`src/rtl/dmem_access_ctrl.sv`:
```
// MEM-stage load/store controller: frames one BRAM access per request,
// builds store lanes, extracts and extends load data, stalls the pipe.
module dmem_access_ctrl #(
    parameter int TIMEOUT_CYCLES = 15
) (
    input  logic        clk,
    input  logic        rst,
    input  logic        req_valid,
    input  logic        req_we,
    input  logic [1:0]  req_size,
    input  logic        req_unsigned,
    input  logic [31:0] req_addr,
    input  logic [31:0] req_wdata,
    output logic        stall,
    output logic        resp_valid,
    output logic [31:0] resp_rdata,
    output logic        misalign,
    output logic        timeout_err,
    output logic        mem_ce,
    output logic        mem_we,
    output logic [31:0] mem_addr,
    output logic [31:0] mem_wdata,
    output logic [3:0]  mem_byte_sel,
    input  logic [31:0] mem_rd_data,
    input  logic        mem_ready
);

    localparam int CW = $clog2(TIMEOUT_CYCLES + 1);

    typedef enum logic [1:0] {
        IDLE,
        ACCESS,
        RELEASE
    } state_t;

    state_t        state;
    state_t        state_nx;
    logic [CW-1:0] cnt;
    logic [1:0]    size_q;
    logic          uns_q;
    logic          req_valid_q;

    logic          accept;
    logic          done_ok;
    logic          done_to;
    logic [3:0]    bsel_nx;
    logic [31:0]   wdata_nx;
    logic [4:0]    shamt;
    logic [31:0]   shifted;
    logic [31:0]   load_data;

    always_comb begin
        misalign = 1'b0;
        if (req_valid) begin
            unique case (req_size)
                2'b00:   misalign = 1'b0;
                2'b01:   misalign = req_addr[0];
                2'b10:   misalign = |req_addr[1:0];
                default: misalign = 1'b1;
            endcase
        end
    end

    assign accept     = (state == IDLE) & req_valid & ~misalign;
    assign stall      = req_valid & ~misalign & (state != RELEASE);
    assign resp_valid = (state == RELEASE);
    assign done_ok    = (state == ACCESS) & mem_ready;
    assign done_to    = (state == ACCESS) & ~mem_ready
                      & (cnt == CW'(TIMEOUT_CYCLES - 1));

    always_comb begin
        state_nx = state;
        unique case (state)
            IDLE:    if (accept) state_nx = ACCESS;
            ACCESS:  if (done_ok | done_to) state_nx = RELEASE;
            RELEASE: state_nx = IDLE;
            default: state_nx = IDLE;
        endcase
    end

    always_comb begin
        bsel_nx  = 4'b1111;
        wdata_nx = req_wdata;
        unique case (req_size)
            2'b00: begin
                bsel_nx  = 4'b0001 << req_addr[1:0];
                wdata_nx = {4{req_wdata[7:0]}};
            end
            2'b01: begin
                bsel_nx  = req_addr[1] ? 4'b1100 : 4'b0011;
                wdata_nx = {2{req_wdata[15:0]}};
            end
            default: begin
                bsel_nx  = 4'b1111;
                wdata_nx = req_wdata;
            end
        endcase
    end

    assign shamt   = {mem_addr[1:0], 3'b000};
    assign shifted = mem_rd_data >> shamt;

    always_comb begin
        load_data = shifted;
        unique case (size_q)
            2'b00: load_data = uns_q ? {24'd0, shifted[7:0]}
                                     : {{24{shifted[7]}}, shifted[7:0]};
            2'b01: load_data = uns_q ? {16'd0, shifted[15:0]}
                                     : {{16{shifted[15]}}, shifted[15:0]};
            default: load_data = shifted;
        endcase
    end

    always_ff @(posedge clk or negedge rst) begin
        if (!rst) begin
            state <= IDLE;
        end else begin
            state <= state_nx;
        end
    end

    always_ff @(posedge clk or negedge rst) begin
        if (!rst) begin
            cnt          <= '0;
            size_q       <= 2'b00;
            uns_q        <= 1'b0;
            req_valid_q  <= 1'b0;
            resp_rdata   <= 32'd0;
            timeout_err  <= 1'b0;
            mem_ce       <= 1'b0;
            mem_we       <= 1'b0;
            mem_addr     <= 32'd0;
            mem_wdata    <= 32'd0;
            mem_byte_sel <= 4'b0000;
        end else begin
            req_valid_q <= req_valid;
            // the pipeline must hold its request for the whole access
            if (state == ACCESS) begin
                assert (req_valid == req_valid_q);
            end
            if (state == RELEASE) begin
                timeout_err <= 1'b0;
            end
            if (accept) begin
                cnt          <= '0;
                size_q       <= req_size;
                uns_q        <= req_unsigned;
                mem_ce       <= 1'b1;
                mem_we       <= req_we;
                mem_addr     <= req_addr;
                mem_wdata    <= wdata_nx;
                mem_byte_sel <= req_we ? bsel_nx : 4'b0000;
            end else if (done_ok | done_to) begin
                resp_rdata   <= (done_ok & ~mem_we) ? load_data : 32'd0;
                timeout_err  <= done_to;
                mem_ce       <= 1'b0;
                mem_we       <= 1'b0;
                mem_byte_sel <= 4'b0000;
            end else if (state == ACCESS) begin
                cnt <= cnt + 1'b1;
            end
        end
    end

endmodule
```
`config.mk`:
```
export PLATFORM = ihp-sg13g2
export DESIGN_NAME = dmem_access_ctrl
export DESIGN_NICKNAME = d
export VERILOG_FILES = /design/src/rtl/dmem_access_ctrl.sv
export SDC_FILE = /design/constraint.sdc
export NUM_CORES = 1
export LEC_CHECK = 0
export BUFFER_PORTS_ARGS = -buffer_cell sg13g2_buf_2
export CORE_UTILIZATION = 45
export CTS_CLUSTER_SIZE = 5
export DETAILED_ROUTE_END_ITERATION = 6
export PLACE_DENSITY = 0.72
export SLEW_MARGIN = 20
export SYNTH_ARGS = -nofsm -noshare
export SYNTH_HDL_FRONTEND = slang
export SYNTH_SLANG_ARGS = --single-unit
```
`constraint.sdc`:
```
create_clock -name clk -period 3.5 [get_ports clk]
set_input_delay 0.525 -clock clk [delete_from_list [all_inputs] [get_ports clk]]
set_output_delay 0.525 -clock clk [all_outputs]
set_load 0.005 [all_outputs]
```
==> results of run 1 <==
worst max-delay path, stage by stage:
cell,delay (ns)
buf_2,0.08
o21ai_1,0.10
a22oi_1,0.15
nor4_2,0.32
buf_1,0.25
buf_1,0.24
buf_1,0.25
mux2_1,0.21
metrics by stage:
step | hold slack, ns | cell area [µm²] | setup slack [ns]
5_1_grt | 0.317 | 12800 | 1.39
4_1_cts | 0.299 | 12800 | 1.53
3_3_place_gp | 0.289 | 12000 | 1.32
2_1_floorplan | 0.278 | 10200 | 2.06
6_report | 0.302 | 12800 | 1.55
3_5_place_dp | 0.290 | 12000 | 1.21
placed cells by master (no fill, tap or decap), drive strengths merged, types with 2 or more instances in the layout:
cell type,n
buf,279
and2,12
nand2b,6
mux4,2
nor2,23
o21ai,43
nor3,10
nor4,2
nand3,19
nor2b,13
or2,5
nand2,29
mux2,120
a21oi,28
nand4,2
a21o,10
inv,17
dfrbpq,112
xor2,3
where the power goes:
group          internal (mW)  switching (mW)  total (mW)
logic                  0.596           0.425        1.02
registers               2.34           0.185        2.52
clock network          0.683           0.341        1.03
synth_stat cells (all sizes together):
cell type / instances / share of area
nor3: 10 / 0.0096
nand3b: 1 / 0.0012
mux4: 2 / 0.0074
a22oi: 1 / 0.0011
or2: 5 / 0.0044
nand3: 19 / 0.017
dfrbpq: 112 / 0.54
nand4: 2 / 0.0021
nor2: 23 / 0.016
mux2: 120 / 0.21
and2: 12 / 0.011
a21oi: 28 / 0.025
nand2b: 6 / 0.0059
o21ai: 43 / 0.038
xor2: 3 / 0.0043
nor2b: 13 / 0.012
nor4: 2 / 0.0043
a21o: 10 / 0.012
a221oi: 1 / 0.0014
buf: 39 / 0.047
or4: 1 / 0.0014
inv: 17 / 0.0092
nand2: 29 / 0.021
worst min path at each step:
stage	startpoint	end	slack, ns	depth (start not counted)
floorplan	resp_rdata[10]	resp_rdata[10]	0.28	2
global placement	resp_rdata[15]	resp_rdata[15]	0.29	2
detailed placement	resp_rdata[11]	resp_rdata[11]	0.29	2
CTS	resp_rdata[11]	resp_rdata[11]	0.30	2
global route	resp_rdata[14]	resp_rdata[14]	0.32	2
finish	resp_rdata[11]	resp_rdata[11]	0.30	2
layer usage:
metal	part of all wire	up-vias
Metal1	-	2300
Metal2	0.49	2040
Metal3	0.49	58
Metal4	0.018	0
Metal5	0	-
final cells by class:
| class | count | area (µm²) | area share |
|---|---|---|---|
| flip-flops and latches | 112 | 5490 | 0.429 |
| inverters | 17 | 94.3 | 0.00738 |
| clock buffers | 17 | 749 | 0.0586 |
| repair buffers | 262 | 2280 | 0.179 |
| multi-input cells | 331 | 4170 | 0.326 |
cell families after synthesis:
logic type,synth area share
AOI/OAI and AO/OA,0.0778
and+or+nand+nor,0.105
DFF,0.536
muxes,0.220
buffers and inverters,0.0562
xor gates and xnor gates,0.00426
sequential cells by signal, summed over array words and instances, names as in the netlist:
register	count
size_q	2
mem_we	1
resp_rdata	32
cnt	4
timeout_err	1
mem_wdata	32
state	2
uns_q	1
mem_ce	1
mem_byte_sel	4
mem_addr	32
==> out/metrics.cfg, run 1 <==
[global_routing]
grt.metal4_usage=0.000781
grt_max_degree=17
track_usage=0.0861
grt_pass1_vias=4883
antenna_found_initial=0
grt_pass1_wl_mm=33.6
grt_use_metal2=0.197
overflow=0
grt.busiest_layer=Metal2
metal3_usage=0.150

[routing]
routedWlPerCell_um=30.5
postRouteAntennaNets=0
viasPerCell=5.95
wl_mm=22.5
dr.first_iter.drc_count=163
num_vias=4398
dr.pass1.iters=5
routed-wl-metal3_mm=11.0
wl_metal2_mm=11.1
drc=0
wl_metal4_um=412

[clock_network]
cts_setup_buffers=0
cts.clk_slew.worst_paths_ns=0.03
clock_latency_ns=0.29
hold_buffers=0
numCtsBuffers=17
h-tree-depth=4
cts.sinks=112
cts_tree=done
clockBufferDepth=2
cts_resized=0
cts_root_buf=buf_8

[worst_setup_path]
worstReg2RegStart=state[0]
required_ns=3.68
cp-start-kind=input pin
rr_endpoint=mem_wdata[4]
cp-end-kind=flop
criticalPathCategory=in2reg
r2r_cells=5
cp.arrival_ns=2.12
reg2reg_slack_ns=1.83
critPathLaunch=req_addr[0]
crit_end=mem_wdata[4]
critPathMaxFanout=8

[power_and_ir_drop]
power_mw=4.57
leakage_nw=676
power_density_nw_per_um2=358
vdd_drop_max_mv=4.05

[run_status]
status=finished with violations
violations=max-fanout violations

[die]
row_count=39
io_pins=210
nWellTaps=0
core_um2=22100
die_area_um2=34500
die_h_um=186
start_util=0.462
die_w_um=186

[final_layout]
n_fill_cell=1165
fin_cells=739
syn2layout_area_growth_pct=24.9
diodes=0
fin_nets=845
final_core_util=0.577
drive_gt1_frac=0.315

[sta]
fin_crit_sh=0.556
fmax_ghz=0.514
finalHoldViolations=0
slew_headroom=0.786
setup_viol=0
rsz0062_at_grt=no
drv_fanout=1
finClkSkew_ns=0.00272
tns_ns=0
maxSlewViolCount=0
fin_crit_ns=1.95
tightest_slew_ns=0.536

[yosys]
yosysWarnings=1
netlist_instances=499
ys_types=30
syn_nets=603
ys_ff_latch=112
syn_area_per_cell_um2=20.5
yosysSeqAreaShare=0.536
synth_area_um2=10200

[placement]
portBuffers=209
dp_hpwl_mm=18.6
place_congestion=0.587
dp.cells=722

[hold_path]
hp-class=reg2reg

[job]
cap_violations=0

Note: power is estimated with default switching activity, not from simulation.
==> inputs of run 2 (changes only) <==
==> constraint.sdc (replaced) <==
create_clock -name clk -period 1.95 [get_ports clk]
set_input_delay 0.2925 -clock clk [delete_from_list [all_inputs] [get_ports clk]]
set_output_delay 0.2925 -clock clk [all_outputs]
set_load 0.005 [all_outputs]
==> run 2 against run 1 <==
Net effect: the run still ends with max-fanout violations unresolved; first-iteration DRC count shrank 27%; global-route usage up 0.18 points; sequential power grew 80%; routed wire length rose by 2.3%; clock skew is 0.0011 ns higher; critical path type is now reg2out; worst hold slack got worse by 0.12 ns; highest routed layer unchanged.
==> out/metrics.cfg, run 2 (same netlist as run 1, synthesis figures left out) <==
[global_routing]
grt_max_degree=17
overflow=0
antenna_found_initial=0
track_usage=0.0879
grt_pass1_vias=4934
grt_pass1_wl_mm=34.2

[sta]
holdWs_ns=0.185
fmax_ghz=0.666
fin_crit_sh=0.770
slew_headroom=0.785
finalHoldViolations=0
rsz0062_at_grt=no
tightest_slew_ns=0.539
setup_viol=0
finClkSkew_ns=0.00380
fin_crit_ns=1.50
drv_fanout=1
tns_ns=0
maxSlewViolCount=0
finalWorstSetupSlack_ns=0.449

[worst_setup_path]
cp-end-kind=output pin
critPathMaxFanout=8
required_ns=1.66
cp-start-kind=flop
criticalPathCategory=reg2out
cp.arrival_ns=1.21
r2r_cells=7

[clock_network]
numCtsBuffers=17
cts_tree=done
cts_resized=0
cts_setup_buffers=0
h-tree-depth=4
cts.clk_slew.worst_paths_ns=0.03
cts.sinks=112
hold_buffers=0
clock_latency_ns=0.30
clockBufferDepth=2
cts_root_buf=buf_8

[power_and_ir_drop]
leakage_nw=676
p_int_mw=6.50
power.switching_mw=1.72
p_sw_frac=0.210
power_density_nw_per_um2=641
pwr-share-comb=0.224
pwr-share-clk=0.225
vdd_drop_max_mv=6.06
power_mw=8.23
p_seq_frac=0.551

[routing]
wl_metal2_mm=11.7
num_vias=4372
routedWlPerCell_um=30.8
wl_mm=23.0
routed-wl-metal3_mm=11.0
drc=0
dr.first_iter.drc_count=119
viasPerCell=5.85
wl_metal4_um=274
dr.pass1.iters=4
postRouteAntennaNets=0

[die]
row_count=39
start_util=0.462
io_pins=210
core_um2=22100
die_h_um=186
nWellTaps=0
die_w_um=186
die_area_um2=34500

[final_layout]
syn2layout_area_growth_pct=25.5
diodes=0
final_cell_mix=211 x buf_2, 120 x mux2_1, 112 x dfrbpq_1, 59 x buf_1, 43 x o21ai_1
n_fill_cell=1159
multiInputGateArea_um2=4170
drive_gt1_frac=0.313
seq_area_um2=5490
largestRegisters=mem_addr x32, mem_wdata x32, resp_rdata x32
fin_nets=853
fin_cells=747
mostFrequentLayoutCell=buf_2

[placement]
dp_hpwl_mm=19.2
portBuffers=209
place_congestion=0.607
pre_cts_ws_ns=0.310
dp.cells=730

[run_status]
violations=max-fanout violations
status=finished with violations

[hold_path]
hp-class=in2reg
whs_path_depth=2

[job]
cap_violations=0

[run 2: final cells by class]
cell class	instances	area share
sequential	112	0.427
timing repair buffer	270	0.182
multi-input combinational	331	0.325
clock buffer	17	0.0583
inverter	17	0.00735
[run 2: power groups by stage]
stage,sequential (mW),clock [mW],combinational (mW)
floorplan,4.46,0,1.00
global placement,4.54,0,1.83
detailed placement,4.55,0,1.88
CTS,4.54,1.89,1.87
global route,4.60,1.96,2.02
finish,4.53,1.85,1.84
[run 2: metrics by stage]
step                utilization  area (µm²)
floorplan                     -       10200
global placement          0.546       12100
detailed placement        0.546       12100
CTS                       0.580       12800
global route              0.580       12800
finish                    0.580       12800
[run 2: path summary, 6_finish.rpt]
check | start | endpoint | slack (ns)
max | mem_addr[1] | mem_addr[1] | 0.45
min | req_addr[25] | mem_addr[25] | 0.19
max reg2reg | mem_addr[1] | resp_rdata[12] | 0.55
min reg2reg | resp_rdata[14] | resp_rdata[14] | 0.30
max in group asynchronous | rst | mem_wdata[29] | 1.15
min in group asynchronous | rst | mem_addr[17] | 0.24
[run 2: layer usage]
layer,part of all wire,track usage,up-vias
Metal4,0.012,0.00221,0
Metal1,-,-,2317
Metal5,0,0,-
Metal3,0.48,0.152,44
Metal2,0.51,0.202,2011
[run 2: worst max-delay path, stage by stage (launching register included)]
cell,delay (ns)
dfrbpq_1,0.28
buf_1,0.20
buf_1,0.14
buf_1,0.17
buf_2,0.13
